--- config.mk ---
export PLATFORM = asap7
export DESIGN_NAME = if_id_pipe_reg_flat
export DESIGN_NICKNAME = d
export VERILOG_FILES = /design/src/rtl/if_id_pipe_reg_if.sv /design/src/rtl/if_id_pipe_reg.sv /design/src/flat_wrapper.sv
export SDC_FILE = /design/constraint.sdc
export NUM_CORES = 1
export LEC_CHECK = 0
export ABC_AREA = 1
export BUFFER_PORTS_ARGS = -buffer_cell BUFx2_ASAP7_75t_R
export CORE_ASPECT_RATIO = 0.7
export CORE_MARGIN = 2.5
export CORE_UTILIZATION = 33
export CORNER = TC
export CTS_BUF_LIST = BUFx8_ASAP7_75t_R
export DETAILED_ROUTE_END_ITERATION = 16
export SLEW_MARGIN = 20
export SYNTH_ARGS = -nofsm -noshare
export SYNTH_HDL_FRONTEND = slang
export SYNTH_SLANG_ARGS = --single-unit
--- constraint.sdc ---
# times in ps, capacitances in fF
create_clock -name clk -period 1136 [get_ports clk]
set_input_delay 227.2 -clock clk [delete_from_list [all_inputs] [get_ports clk]]
set_output_delay 227.2 -clock clk [all_outputs]
set_load 3 [all_outputs]
--- src/rtl/if_id_pipe_reg_if.sv ---
// Fetch-to-decode handshake bundle: fetch-side beat in, decode-side beat out.
// The pipeline register uses the slave view; the fetch/decode environment uses master.
interface if_id_pipe_reg_if #(
   parameter int ADDRESS_WIDTH = 32,
   parameter int INSTR_WIDTH   = 32
);
   logic                     validF;
   logic                     readyF;
   logic [INSTR_WIDTH-1:0]   instrF;
   logic [ADDRESS_WIDTH-1:0] pcF;
   logic [ADDRESS_WIDTH-1:0] PCPlus4F;
   logic                     flushD;
   logic                     readyD;
   logic                     validD;
   logic [INSTR_WIDTH-1:0]   instrD;
   logic [ADDRESS_WIDTH-1:0] pcD;
   logic [ADDRESS_WIDTH-1:0] PCPlus4D;

   modport master (
      output validF, instrF, pcF, PCPlus4F, flushD, readyD,
      input  readyF, validD, instrD, pcD, PCPlus4D
   );

   modport slave (
      input  validF, instrF, pcF, PCPlus4F, flushD, readyD,
      output readyF, validD, instrD, pcD, PCPlus4D
   );
endinterface

--- src/rtl/if_id_pipe_reg.sv ---
// IF/ID pipeline register with valid/ready handshake, decode stall,
// synchronous redirect flush and NOP bubbles. With SKID_EN=1 a second
// (skid) entry absorbs the beat offered while decode stalls, so readyF
// depends only on registered state.
module if_id_pipe_reg #(
   parameter int                     ADDRESS_WIDTH = 32,
   parameter int                     INSTR_WIDTH   = 32,
   parameter logic [INSTR_WIDTH-1:0] NOP_INSTR     = INSTR_WIDTH'(32'h0000_0013),
   parameter bit                     SKID_EN       = 1'b1
) (
   input logic             clk,
   input logic             rst,
   if_id_pipe_reg_if.slave bus
);

   typedef enum logic [1:0] {
      ST_EMPTY = 2'd0,
      ST_FULL  = 2'd1,
      ST_SKID  = 2'd2
   } state_t;

   state_t                   state_q;
   state_t                   state_n;
   logic                     ready_f;
   logic                     vld_p1;
   logic                     accept;
   logic                     drain;
   logic                     ld_main_f;
   logic                     ld_main_skid;
   logic                     ld_skid;
   logic                     bubble;

   logic [INSTR_WIDTH-1:0]   instr_p1;
   logic [ADDRESS_WIDTH-1:0] pc_p1;
   logic [ADDRESS_WIDTH-1:0] pcp4_p1;
   logic [INSTR_WIDTH-1:0]   skid_instr_p1;
   logic [ADDRESS_WIDTH-1:0] skid_pc_p1;
   logic [ADDRESS_WIDTH-1:0] skid_pcp4_p1;

   assign accept = bus.validF & ready_f;
   assign drain  = vld_p1 & bus.readyD;

   // State register: the main entry is valid in FULL and SKID, skid only in SKID.
   always_ff @(posedge clk or posedge rst) begin
      if (rst) begin
         state_q <= ST_EMPTY;
      end else begin
         state_q <= state_n;
      end
   end

   // Next state: flush wins over everything, including a same-cycle accept.
   always_comb begin
      state_n = state_q;
      if (bus.flushD) begin
         state_n = ST_EMPTY;
      end else begin
         case (state_q)
            ST_EMPTY: if (accept) state_n = ST_FULL;
            ST_FULL: begin
               if (drain) begin
                  if (!accept) state_n = ST_EMPTY;
               end else if (accept && SKID_EN) begin
                  state_n = ST_SKID;
               end
            end
            ST_SKID:  if (drain) state_n = ST_FULL;
            default:  state_n = ST_EMPTY;
         endcase
      end
   end

   // Outputs: registered readyF with a skid entry, pass-through of readyD without one.
   always_comb begin
      vld_p1 = (state_q != ST_EMPTY);
      if (SKID_EN) begin
         ready_f = (state_q != ST_SKID);
      end else begin
         ready_f = bus.readyD | ~vld_p1;
      end
   end

   // Datapath load strobes derived from state and handshake.
   always_comb begin
      ld_main_f    = 1'b0;
      ld_main_skid = 1'b0;
      ld_skid      = 1'b0;
      bubble       = 1'b0;
      if (!bus.flushD) begin
         case (state_q)
            ST_EMPTY: ld_main_f = accept;
            ST_FULL: begin
               if (drain) begin
                  ld_main_f = accept;
                  bubble    = ~accept;
               end else begin
                  ld_skid = accept & SKID_EN;
               end
            end
            ST_SKID:  ld_main_skid = drain;
            default:  ;
         endcase
      end
   end

   // ---- stage p1: main entry (drives the decode outputs directly) ----
   // Main entry: flush and bubbles only replace the instruction; PCs keep their last value.
   always_ff @(posedge clk or posedge rst) begin
      if (rst) begin
         instr_p1 <= NOP_INSTR;
         pc_p1    <= '0;
         pcp4_p1  <= '0;
      end else if (bus.flushD) begin
         instr_p1 <= NOP_INSTR;
      end else if (ld_main_skid) begin
         instr_p1 <= skid_instr_p1;
         pc_p1    <= skid_pc_p1;
         pcp4_p1  <= skid_pcp4_p1;
      end else if (ld_main_f) begin
         instr_p1 <= bus.instrF;
         pc_p1    <= bus.pcF;
         pcp4_p1  <= bus.PCPlus4F;
      end else if (bubble) begin
         instr_p1 <= NOP_INSTR;
      end
   end

   // Skid entry: captures the beat accepted while decode stalls a full main entry.
   always_ff @(posedge clk or posedge rst) begin
      if (rst) begin
         skid_instr_p1 <= NOP_INSTR;
         skid_pc_p1    <= '0;
         skid_pcp4_p1  <= '0;
      end else if (ld_skid) begin
         skid_instr_p1 <= bus.instrF;
         skid_pc_p1    <= bus.pcF;
         skid_pcp4_p1  <= bus.PCPlus4F;
      end
   end

   assign bus.readyF   = ready_f;
   assign bus.validD   = vld_p1;
   assign bus.instrD   = instr_p1;
   assign bus.pcD      = pc_p1;
   assign bus.PCPlus4D = pcp4_p1;

endmodule

--- src/flat_wrapper.sv ---
// flat-port wrapper written by rule: the top's interface ports become plain ports
module if_id_pipe_reg_flat 
#(
   parameter int                     ADDRESS_WIDTH = 32,
   parameter int                     INSTR_WIDTH   = 32,
   parameter logic [INSTR_WIDTH-1:0] NOP_INSTR     = INSTR_WIDTH'(32'h0000_0013),
   parameter bit                     SKID_EN       = 1'b1
)
  (clk, rst, bus_validF, bus_instrF, bus_pcF, bus_PCPlus4F, bus_flushD, bus_readyD, bus_readyF, bus_validD, bus_instrD, bus_pcD, bus_PCPlus4D);
  if_id_pipe_reg_if #(.ADDRESS_WIDTH(ADDRESS_WIDTH), .INSTR_WIDTH(INSTR_WIDTH)) bus_i ();
  input logic clk;
  input logic rst;
  input wire logic [$bits(bus_i.validF)-1:0] bus_validF;
  input wire logic [$bits(bus_i.instrF)-1:0] bus_instrF;
  input wire logic [$bits(bus_i.pcF)-1:0] bus_pcF;
  input wire logic [$bits(bus_i.PCPlus4F)-1:0] bus_PCPlus4F;
  input wire logic [$bits(bus_i.flushD)-1:0] bus_flushD;
  input wire logic [$bits(bus_i.readyD)-1:0] bus_readyD;
  output wire logic [$bits(bus_i.readyF)-1:0] bus_readyF;
  output wire logic [$bits(bus_i.validD)-1:0] bus_validD;
  output wire logic [$bits(bus_i.instrD)-1:0] bus_instrD;
  output wire logic [$bits(bus_i.pcD)-1:0] bus_pcD;
  output wire logic [$bits(bus_i.PCPlus4D)-1:0] bus_PCPlus4D;
  assign bus_i.validF = bus_validF;
  assign bus_i.instrF = bus_instrF;
  assign bus_i.pcF = bus_pcF;
  assign bus_i.PCPlus4F = bus_PCPlus4F;
  assign bus_i.flushD = bus_flushD;
  assign bus_i.readyD = bus_readyD;
  assign bus_readyF = bus_i.readyF;
  assign bus_validD = bus_i.validD;
  assign bus_instrD = bus_i.instrD;
  assign bus_pcD = bus_i.pcD;
  assign bus_PCPlus4D = bus_i.PCPlus4D;
  if_id_pipe_reg #(.ADDRESS_WIDTH(ADDRESS_WIDTH), .INSTR_WIDTH(INSTR_WIDTH), .NOP_INSTR(NOP_INSTR), .SKID_EN(SKID_EN)) u_core (.clk(clk), .rst(rst), .bus(bus_i));
endmodule
==> results of run 1 <==
-- synth_stat cells, types with 6 or more instances --
| library cell | instances |
|---|---|
| BUFx2 | 13 |
| NAND2x1 | 103 |
| AOI22x1 | 32 |
| OAI21x1 | 259 |
| BUFx4f | 12 |
| BUFx6f | 11 |
| INVx1 | 294 |
| AOI21x1 | 6 |
| DFFASRHQNx1 | 194 |
| BUFx3 | 21 |
| BUFx12f | 7 |
| NOR2x1 | 140 |
-- layout make-up --
class                   count  area share (%)
flip-flops and latches    194            41.0
clock inverters            12           0.456
multi-input cells         554            32.8
inverters                 297            7.31
clock buffers              19            1.86
well taps                 163            2.65
repair buffers            210            9.16
tie cells                 194            4.74
-- stage by stage --
step           instances  utilization (%)
2_1_floorplan       1303                -
3_3_place_gp        1610             38.7
3_5_place_dp        1610             38.7
4_1_cts             1641             39.6
5_1_grt             1643             39.8
6_report            1643             39.8
-- registers in the layout, summed over array words and instances (netlist names) --
name,flops
u_core.bus.pcD,32
u_core.skid_pcp4_p1,32
u_core.skid_instr_p1,32
u_core.bus.instrD,32
u_core.bus.PCPlus4D,32
u_core.state_q,2
u_core.skid_pc_p1,32
-- routing by layer --
| metal | up-vias | global-route usage (%) | wire (um) |
|---|---|---|---|
| M6 | 0 | 0 | 0 |
| M2 | 5460 | 12.6 | 1280 |
| M7 | - | 0 | 0 |
| M5 | 0 | 2.23 | 204 |
| M1 | 3837 | - | - |
| M4 | 139 | 3.42 | 376 |
| M3 | 452 | 9.98 | 1440 |
-- how the worst max path moves through the flow --
stage,from,endpoint,slack [ps],cells after the start
final,bus_flushD,u_core.bus.PCPlus4D[11],506,9
after global routing,bus_flushD,u_core.bus.PCPlus4D[14],495,9
after CTS,bus_flushD,u_core.bus.PCPlus4D[5],541,8
after detailed placement,bus_flushD,u_core.bus.instrD[0],467,8
after global placement,bus_flushD,u_core.bus.instrD[1],470,8
after floorplan,rst,u_core.bus.instrD[0],163,1
-- cell families after synthesis --
| kind of cell | Yosys count | share of synthesized area, % |
|---|---|---|
| AO/OA/AOI/OAI | 298 | 23.3 |
| buffers and inverters | 361 | 13.5 |
| flip-flops | 194 | 48.1 |
| other | 1 | 0.0286 |
| AND/OR/NAND/NOR | 256 | 15.1 |
-- report_power, final --
group          internal [W]  total, W  switching [W]
clock             0.0000601  0.000133      0.0000725
sequential         0.000282  0.000331      0.0000490
combinational     0.0000958  0.000254       0.000158
total              0.000438  0.000718       0.000280
-- critical path: stages --
cell	delay, ps
BUFx2	28
INVx2	19
NAND2x2	16
NOR2x2	90
AO21x2	82
BUFx6f	63
BUFx24	49
OAI21x1	25
OAI21x1	11
-- layout by cell type (no fill, tap or decap), drive strengths merged --
cell type / count
INV: 309
OAI21: 259
BUF: 229
DFFASRHQN: 194
TIEHI: 194
NOR2: 143
NAND2: 106
AOI22: 32
AOI21: 6
NAND3: 3
OR3: 1
OR4: 1
AND2: 1
NOR3: 1
AO21: 1
==> metrics.md, run 1 <==
| Metric | Value |
|---|---|
| Clock H-tree levels | 4 |
| Sequential share of the synthesized area | approximately half |
| Initial core utilization | 34.0% |
| Main area contributors after synthesis | DFFASRHQNx1 (48%), OAI21x1 (20%), INVx1 (8.4%) |
| Multi-input combinational cell area | 58.7 um^2 |
| Worst skew pair latency | 67 ps |
| VDD IR max | 1.22 mV |
| Final wirelength | 3300 um |
| Post-DP HPWL | 2380 um |
| Setup TNS | 0 ps |
| Startpoint of the worst hold path | u_core.bus.pcD[4] |
| DRC | 0 |
| Total track usage | 5.71% |
| DP Area | 174 um^2 |
| Max Cap Viol | 0 |
| Worst Hold Endpoint | u_core.bus.pcD[4] |
| Vert. Die Dim | 23.0 um |
| DR pass1 iterations | 4 |
| Final instance area | 179 um^2 |
| Post-synthesis cell area | 153 um^2 |
| Slew @ Worst Pin | around 270 ps |
| Hold depth | 1 |
| Power per cell area | 4010 mW/mm^2 |
| Vias post-DR | 9,888 |
| Reg-to-Reg End | u_core.skid_pcp4_p1[0] |
| FMAX | 1590 MHz |
| Crit. End Element | flop |
| Core area | 450 um^2 |
| Worst-path clk slew | about 19 ps |
| Synthesis Warnings | 1 |
| CTS buffer count | 17 |
| Number of I/O pins | roughly 200 |
| DR WL/cell | 2.01 um |
| Reg-to-reg startpoint | u_core.state_q[1] |
| Setup WS pre-CTS | 467 ps |
| Gr ovfl total | 0 |
| CTS root buf | BUFx8 |
| Status | finished clean |
| Area Overhead vs Synth | 17.1% |
| Vias in the first global route | 9,295 |
| Largest net degree at the start of global routing | approximately 130 |
| First-pass GRT wire length | approximately 5100 um |
| Post-synth ARST share | 100% |
| Worst Reg-to-Reg Cells | 8 |
| Fin. Hold Viols | 0 |
| Hold Path Class | reg2reg |
| RSZ-0062 raised after global routing | false |
| Clk buf depth | 2 |
| Tmin final | 630 ps |
| Post-cts resize count | 0 |
| Synth Register Bits | 194 |
| IO buf count | 198 |
| Post-layout net count | between 1,500 and 2,000 |
| Overall power | 0.000718 W |
| FF+latch area | roughly 74 um^2 |
| Die W | 30.7 um |
| Synth cell types | 23 |
| Post-DRT Antenna Nets | 0 |
| Final slew viol count | 0 |
| DRT iter0 DRCs | around 200 |
| CTS tree | done |
| Final setup margin | 506 ps |
| Setup Buffers After CTS | 0 |
| Post-synth top area share | 48.1% |
| Clock skew | 4.66 ps |
| Die area | 707 um^2 |
| RD Place Congestion | 0.530 |
| Critical Path AT | around 670 ps |
| Area leader, netlist | DFFASRHQNx1 |
| Share of layout cells above drive strength 1 | 17.0% |
| Avg Inst Size Synth | 0.138 um^2 |
| Final setup violation count | 0 |
| Post-synth top flop | DFFASRHQNx1 |
| Slew HR | 16.5% |
| Vias per cell | 6.02 |
| Row count | 65 |
| Data required time at the worst endpoint | 1180 ps |
| Post-route clock period utilization | 55.4% |
| # clock sinks | 194 |
| Worst hold margin | between 50 and 60 ps |
| Hold buffers post-CTS | 0 |
| Crit path max fanout | between 40 and 50 |
| Cells after synthesis | 1,110 |
| Antenna diodes | 0 |
| Setup CP Type | in2reg |
| Setup crit start kind | primary input |
| FILL cells | 2,285 |
| Static Leakage | 109 nW |
| FF-to-FF setup slack | 599 ps |
Note: power is estimated with default switching activity, not from simulation.
==> inputs of run 2 (changes only) <==
Clock period 1136 ps to 650 ps, I/O delays scaled along.
==> run 2 against run 1 <==
Total power rose by 76%. Sequential share of layout area fell by 0.34 points. Sequential cell count did not move. Worst hold slack got worse by 0.13 ps. Critical path type is now reg2reg.
==> metrics.md, run 2 (synthesis results as in run 1) <==
| Metric | Value |
|---|---|
| Count of non-filler cells in the finished layout | 1,663 (was 1,643) |
| Crit path max fanout | 35 (was 42) |
| Antenna diodes | 0 (unchanged) |
| Post-DRT Antenna Nets | 0 (unchanged) |
| IO buf count | 198 (unchanged) |
| Setup crit start kind | flop (was primary input) |
| Vert. Die Dim | 23.0 um (unchanged) |
| M4 WL post-DR | 365 um (was 376 um) |
| CTS buffer count | 17 (unchanged) |
| Vias post-DR | 9,918 (was 9,888) |
| Hold buffers post-CTS | 0 (unchanged) |
| Max Cap Viol | 0 (unchanged) |
| FMAX | 2340 MHz |
| Vias per cell | 5.96 (was 6.02) |
| M2 wire length | 1420 um (was 1280 um) |
| CTS tree | done (unchanged) |
| # clock sinks | 194 (unchanged) |
| Sequential share of power | 45.8% (was 46.1%) |
| Commonest cells after routing, fill and taps aside | INVx1 (294), OAI21x1 (259), BUFx2 (198) (was INVx1 (295), OAI21x1 (259), BUFx2 (198)) |
| Post-DP HPWL | 2500 um (was 2380 um) |
| Internal | 0.000768 W (was 0.000438 W) |
| Final wirelength | 3360 um (was 3300 um) |
| Critical-path cell list | INVx3 > NOR2x1 > NAND2x1 > NOR2x2 > BUFx10 > NOR2x1 > OAI21x1 > OAI21x1 (was BUFx2 > INVx2 > NAND2x2 > NOR2x2 > AO21x2 > BUFx6f > BUFx24 > OAI21x1 > OAI21x1) |
| Post-cts resize count | 0 (unchanged) |
| Overall power | 0.00126 W (was 0.000718 W) |
| Slew HR | 30.9% (was 16.5%) |
| Multi-input combinational cell area | 58.7 um^2 (unchanged) |
| Placed Instances | 1,631 (was 1,610) |
| Reg-to-Reg End | u_core.bus.pcD[30] (was u_core.skid_pcp4_p1[0]) |
| Worst setup path end | u_core.bus.pcD[30] (was u_core.bus.PCPlus4D[11]) |
| Crit-path slowest cell | DFFASRHQNx1 (was NOR2x2) |
| Static Leakage | 111 nW (was 109 nW) |
| Gr ovfl total | 0 (unchanged) |
| FF-to-FF setup slack | 223 ps (was 599 ps) |
| Clk buf depth | 2 (unchanged) |
| Clock skew | 5.19 ps (was 4.66 ps) |
| Die area | 707 um^2 (unchanged) |
| Switching part of the total power | 39.2% (was 38.9%) |
| Most common cell after layout, fill and taps aside | INVx1 (unchanged) |
| Setup TNS | 0 ps (unchanged) |
| First-pass GRT wire length | 5230 um (was 5120 um) |
| Clock Power Share | 19.0% (was 18.5%) |
| Final slew viol count | 0 (unchanged) |
| Setup CP Type | reg2reg (was in2reg) |
| Tmin final | 427 ps |
| Clock H-tree levels | 4 (unchanged) |
| Status | finished clean (unchanged) |
| Launch point of the worst path | u_core.state_q[0] (was bus_flushD) |
| Worst skew pair latency | 69 ps (was 67 ps) |
| Crit. End Element | flop (unchanged) |
| Share of layout cells above drive strength 1 | 18.1% (was 17.0%) |
| VDD IR max | 1.98 mV (was 1.22 mV) |
| Psw | 0.000495 W (was 0.000280 W) |
| Critical Path AT | 473 ps (was 674 ps) |
| Initial core utilization | 34.0% (unchanged) |
| Slew @ Worst Pin | 221 ps (was 267 ps) |
| DRC | 0 (unchanged) |
| DR WL/cell | 2.02 um (was 2.01 um) |
| Largest net degree at the start of global routing | 77 (was 128) |
| Worst Reg-to-Reg Cells | 8 (unchanged) |
| FILL cells | 2,361 (was 2,285) |
| Logic pwr share | 35.2% (was 35.4%) |
| Final setup margin | 223 ps (was 506 ps) |
| Row count | 65 (unchanged) |
| Vias in the first global route | 9,330 (was 9,295) |
| Max incr delay on CP | 96 ps (was 90 ps) |
| Number of I/O pins | 199 (unchanged) |
| Post-route clock period utilization | ~66% |
| Post-layout net count | 1,588 (was 1,569) |
| Hold Path Class | reg2reg (unchanged) |
| DRT iter0 DRCs | 252 (was 203) |
| Core area | 450 um^2 (unchanged) |
| DR WL M3 | 1390 um (was 1440 um) |
| Total track usage | 5.86% (was 5.71%) |
| Setup Buffers After CTS | 0 (unchanged) |
| Data required time at the worst endpoint | 696 ps (was 1180 ps) |
| RSZ-0062 raised after global routing | false (unchanged) |
| CTS root buf | BUFx8 (unchanged) |
| Final setup violation count | 0 (unchanged) |
| Power per cell area | 6990 mW/mm^2 (was 4010 mW/mm^2) |
| Die W | 30.7 um (unchanged) |
| FF+latch area | 73.5 um^2 (unchanged) |
| Setup WS pre-CTS | 202 ps (was 467 ps) |
| DR pass1 iterations | 4 (unchanged) |
| Area Overhead vs Synth | 18.1% (was 17.1%) |
| RD Place Congestion | 0.535 (was 0.530) |
| Reg-to-reg startpoint | u_core.state_q[0] (was u_core.state_q[1]) |
| Fin. Hold Viols | 0 (unchanged) |
| Worst-path clk slew | 20 ps (was 19 ps) |
==> run 2: how the worst min path moves through the flow <==
stage	start	endpoint	slack (ps)	cells after the start
floorplan	u_core.bus.PCPlus4D[0]	u_core.bus.PCPlus4D[0]	55	1
global placement	u_core.bus.instrD[7]	u_core.bus.instrD[7]	56	1
detailed placement	u_core.bus.instrD[9]	u_core.bus.instrD[9]	56	1
CTS	u_core.bus.instrD[9]	u_core.bus.instrD[9]	56	1
global route	u_core.bus.pcD[30]	u_core.bus.pcD[30]	57	1
finish	u_core.bus.instrD[9]	u_core.bus.instrD[9]	56	1
==> run 2: power groups by stage <==
stage | Combinational, W | Clock (W) | Sequential, W
after global routing | 0.000478 | 0.000256 | 0.000588
final | 0.000445 | 0.000239 | 0.000579
after detailed placement | 0.000450 | 0 | 0.000589
after CTS | 0.000453 | 0.000246 | 0.000580
after floorplan | 0.000372 | 0 | 0.000578
after global placement | 0.000446 | 0 | 0.000588
==> run 2: metrics by stage <==
step / hold slack (ps) / util (%) / instance area, um^2
6_report: 55.6 / 40.1 / 181
5_1_grt: 57.0 / 40.1 / 181
4_1_cts: 55.9 / 40.1 / 181
3_5_place_dp: 56.4 / 39.2 / 176
3_3_place_gp: 56.3 / 39.2 / 176
2_1_floorplan: 54.7 / - / 161
==> run 2: critical path, delay by kind of cell (launching register included) <==
kind,cells,cell delay (ps)
compound gates,2,28
buf+inv,2,96
flops,1,96
simple gates,4,148
==> run 2: cell type report <==
class	count	area share (%)
clock inverters	13	0.581
well taps	163	2.63
inverters	297	7.26
clock buffers	19	1.84
multi-input cells	554	32.5
tie cells	194	4.70
flip-flops and latches	194	40.7
repair buffers	229	9.78
==> run 2: metal layers <==
layer  share of wire, %  GRT usage, %
M5                  5.7          2.22
M2                   42          13.8
M7                    0             0
M4                   11          3.44
M3                   41          9.72
M6                    0             0
==> inputs of run 3 (changes only) <==
Clock period 650 ps to 430 ps, I/O delays scaled along.
==> run 3 against run 2 <==
Cell count fell by 0.30%. Count of clock-buffer cells in the layout fell by 2. Setup slack got worse by 150 ps. Combinational power rose by 51%. Via count rose by 0.73%. Non-clock buffer count fell by 3. Clock skew rose by 0.66 ps. Sequential cell count did not move. Critical endpoint is now u_core.bus.PCPlus4D[26]. Largest power group unchanged.
==> metrics.md, run 3 (synthesis results as in run 1) <==
| Metric | Value |
|---|---|
| Antenna diodes | 0 (unchanged) |
| Setup crit start kind | flop (unchanged) |
| Setup Buffers After CTS | 0 (unchanged) |
| # clock sinks | 194 (unchanged) |
| Die W | 30.7 um (unchanged) |
| Share of layout cells above drive strength 1 | 17.7% (was 18.1%) |
| Reg-to-reg startpoint | u_core.state_q[1] (was u_core.state_q[0]) |
| IO buf count | 198 (unchanged) |
| FF+latch area | 73.5 um^2 (unchanged) |
| Status | finished clean (unchanged) |
| Hold buffers post-CTS | 0 (unchanged) |
| DR pass1 iterations | 4 (unchanged) |
| Worst-path clk slew | 22 ps (was 20 ps) |
| Largest net degree at the start of global routing | 88 (was 77) |
| Data required time at the worst endpoint | 473 ps (was 696 ps) |
| DP Area | 176 um^2 (about the same) |
| FILL cells | 2,339 (was 2,361) |
| CTS tree | done (unchanged) |
| FF-to-FF setup slack | 72 ps (was 223 ps) |
| Post-cts resize count | 0 (unchanged) |
| Multi-input combinational cell area | 58.7 um^2 (unchanged) |
| Final instance area | 181 um^2 (unchanged) |
| Vias post-DR | 9,990 (was 9,918) |
| Vias in the first global route | 9,373 (was 9,330) |
| Most common cell after layout, fill and taps aside | INVx1 (unchanged) |
| Post-route clock period utilization | 83.2% (was 65.7%) |
| Hold Path Class | in2async (was reg2reg) |
| Post-DP HPWL | 2480 um (was 2500 um) |
| Setup TNS | 0 ps (unchanged) |
| VDD IR max | 2.83 mV (was 1.98 mV) |
| Reg-to-Reg End | u_core.bus.PCPlus4D[26] (was u_core.bus.pcD[30]) |
| CTS root buf | BUFx8 (unchanged) |
| Post-layout net count | 1,585 (was 1,588) |
| Crit path max fanout | 42 (was 35) |
| Slew HR | 44.4% (was 30.9%) |
| Gr ovfl total | 0 (unchanged) |
| Number of I/O pins | 199 (unchanged) |
| Core area | 450 um^2 (unchanged) |
| RD Place Congestion | 0.520 (was 0.535) |
| Final wirelength | 3380 um (was 3360 um) |
| Worst Reg-to-Reg Cells | 7 (was 8) |
| Final slew viol count | 0 (unchanged) |
| M4 Track Usage GR | 3.10% (was 3.44%) |
| Clk buf depth | 2 (unchanged) |
| Launch point of the worst path | u_core.state_q[1] (was u_core.state_q[0]) |
| DRT iter0 DRCs | 123 (was 252) |
| DRC | 0 (unchanged) |
| DR WL/cell | 2.04 um (was 2.02 um) |
| Max Cap Viol | 0 (unchanged) |
| Vert. Die Dim | 23.0 um (unchanged) |
| Most Crowded Layer GR | M2 (unchanged) |
| Worst skew pair latency | 69 ps (about the same) |
| Setup CP Type | reg2reg (unchanged) |
| Row count | 65 (unchanged) |
| Fin. Hold Viols | 0 (unchanged) |
| Tmin final | 358 ps (was 427 ps) |
| Post-DRT Antenna Nets | 0 (unchanged) |
| GR Layer Usage M2 | 13.7% (was 13.8%) |
| Total track usage | 5.91% (was 5.86%) |
| Area Overhead vs Synth | 18.1% (unchanged) |
| Slew @ Worst Pin | 178 ps (was 221 ps) |
| RSZ-0062 raised after global routing | false (unchanged) |
| Static Leakage | 112 nW (was 111 nW) |
| Commonest cells after routing, fill and taps aside | INVx1 (296), OAI21x1 (259), BUFx2 (198) (was INVx1 (294), OAI21x1 (259), BUFx2 (198)) |
| Final setup violation count | 0 (unchanged) |
| Crit. End Element | flop (unchanged) |
| Vias per cell | 6.03 (was 5.96) |
| CTS buffer count | 17 (unchanged) |
| Clock H-tree levels | 4 (unchanged) |
| Initial core utilization | 34.0% (unchanged) |
| Power per cell area | 10,400 mW/mm^2 (was 6990 mW/mm^2) |
| M3 Track Usage GR | 10.3% (was 9.72%) |
| Die area | 707 um^2 (unchanged) |
| Critical Path AT | 401 ps (was 473 ps) |
| FMAX | 2790 MHz (was 2340 MHz) |
| Clock skew | 5.84 ps (was 5.19 ps) |
| First-pass GRT wire length | 5290 um (was 5230 um) |
==> run 3: cell count changes in the layout (fill, tap and decap cells not counted), sizes merged <==
cell	before	now
BUF	248	243
==> run 3: where the power goes <==
group          leakage (nW)  internal [W]  switching [W]
clock network          4.98      0.000145       0.000191
logic                  74.4      0.000254       0.000419
registers              32.3      0.000746       0.000130
==> run 3: critical path, cell delays in order, from the launching register on <==
cell	delay, ps
DFFASRHQNx1	86
INVx2	29
NAND2x2	19
NOR2x2	28
AO21x2	38
BUFx6f	32
OAI21x1	34
OAI21x1	13
==> run 3: worst max-delay path by stage <==
stage	to	slack [ps]	depth (start not counted)
2_1_floorplan	u_core.bus.instrD[0]	93	1
3_3_place_gp	u_core.bus.instrD[0]	91	8
3_5_place_dp	u_core.bus.instrD[0]	88	8
4_1_cts	u_core.bus.pcD[29]	91	8
5_1_grt	u_core.bus.pcD[25]	68	8
6_report	u_core.bus.PCPlus4D[26]	72	7
==> run 3: cell type report <==
class                   count  share of cell area, %
clock inverters            13                  0.500
tie cells                 194                   4.70
multi-input cells         554                   32.5
clock buffers              17                   1.65
inverters                 297                   7.26
flip-flops and latches    194                   40.7
well taps                 163                   2.63
repair buffers            226                   10.1
==> run 3: layer usage <==
metal	share of wire [%]	routed length (um)	vias to the layer above
M1	-	-	3868
M5	5.7	193	0
M6	0	0	0
M4	10	351	144
M2	41	1380	5490
M3	43	1450	488
M7	0	0	-
==> run 3: per-stage QoR <==
stage               cells  worst slack (ps)  util [%]  total power, W  hold slack [ps]
finish               1658              72.2      40.1         0.00188             19.7
global route         1658              68.3      40.1         0.00197             13.6
global placement     1626              91.3      39.1         0.00156             56.3
CTS                  1656              91.1      40.0         0.00191             32.3
floorplan            1303              93.3         -         0.00143             54.7
detailed placement   1626              87.7      39.1         0.00157             56.6
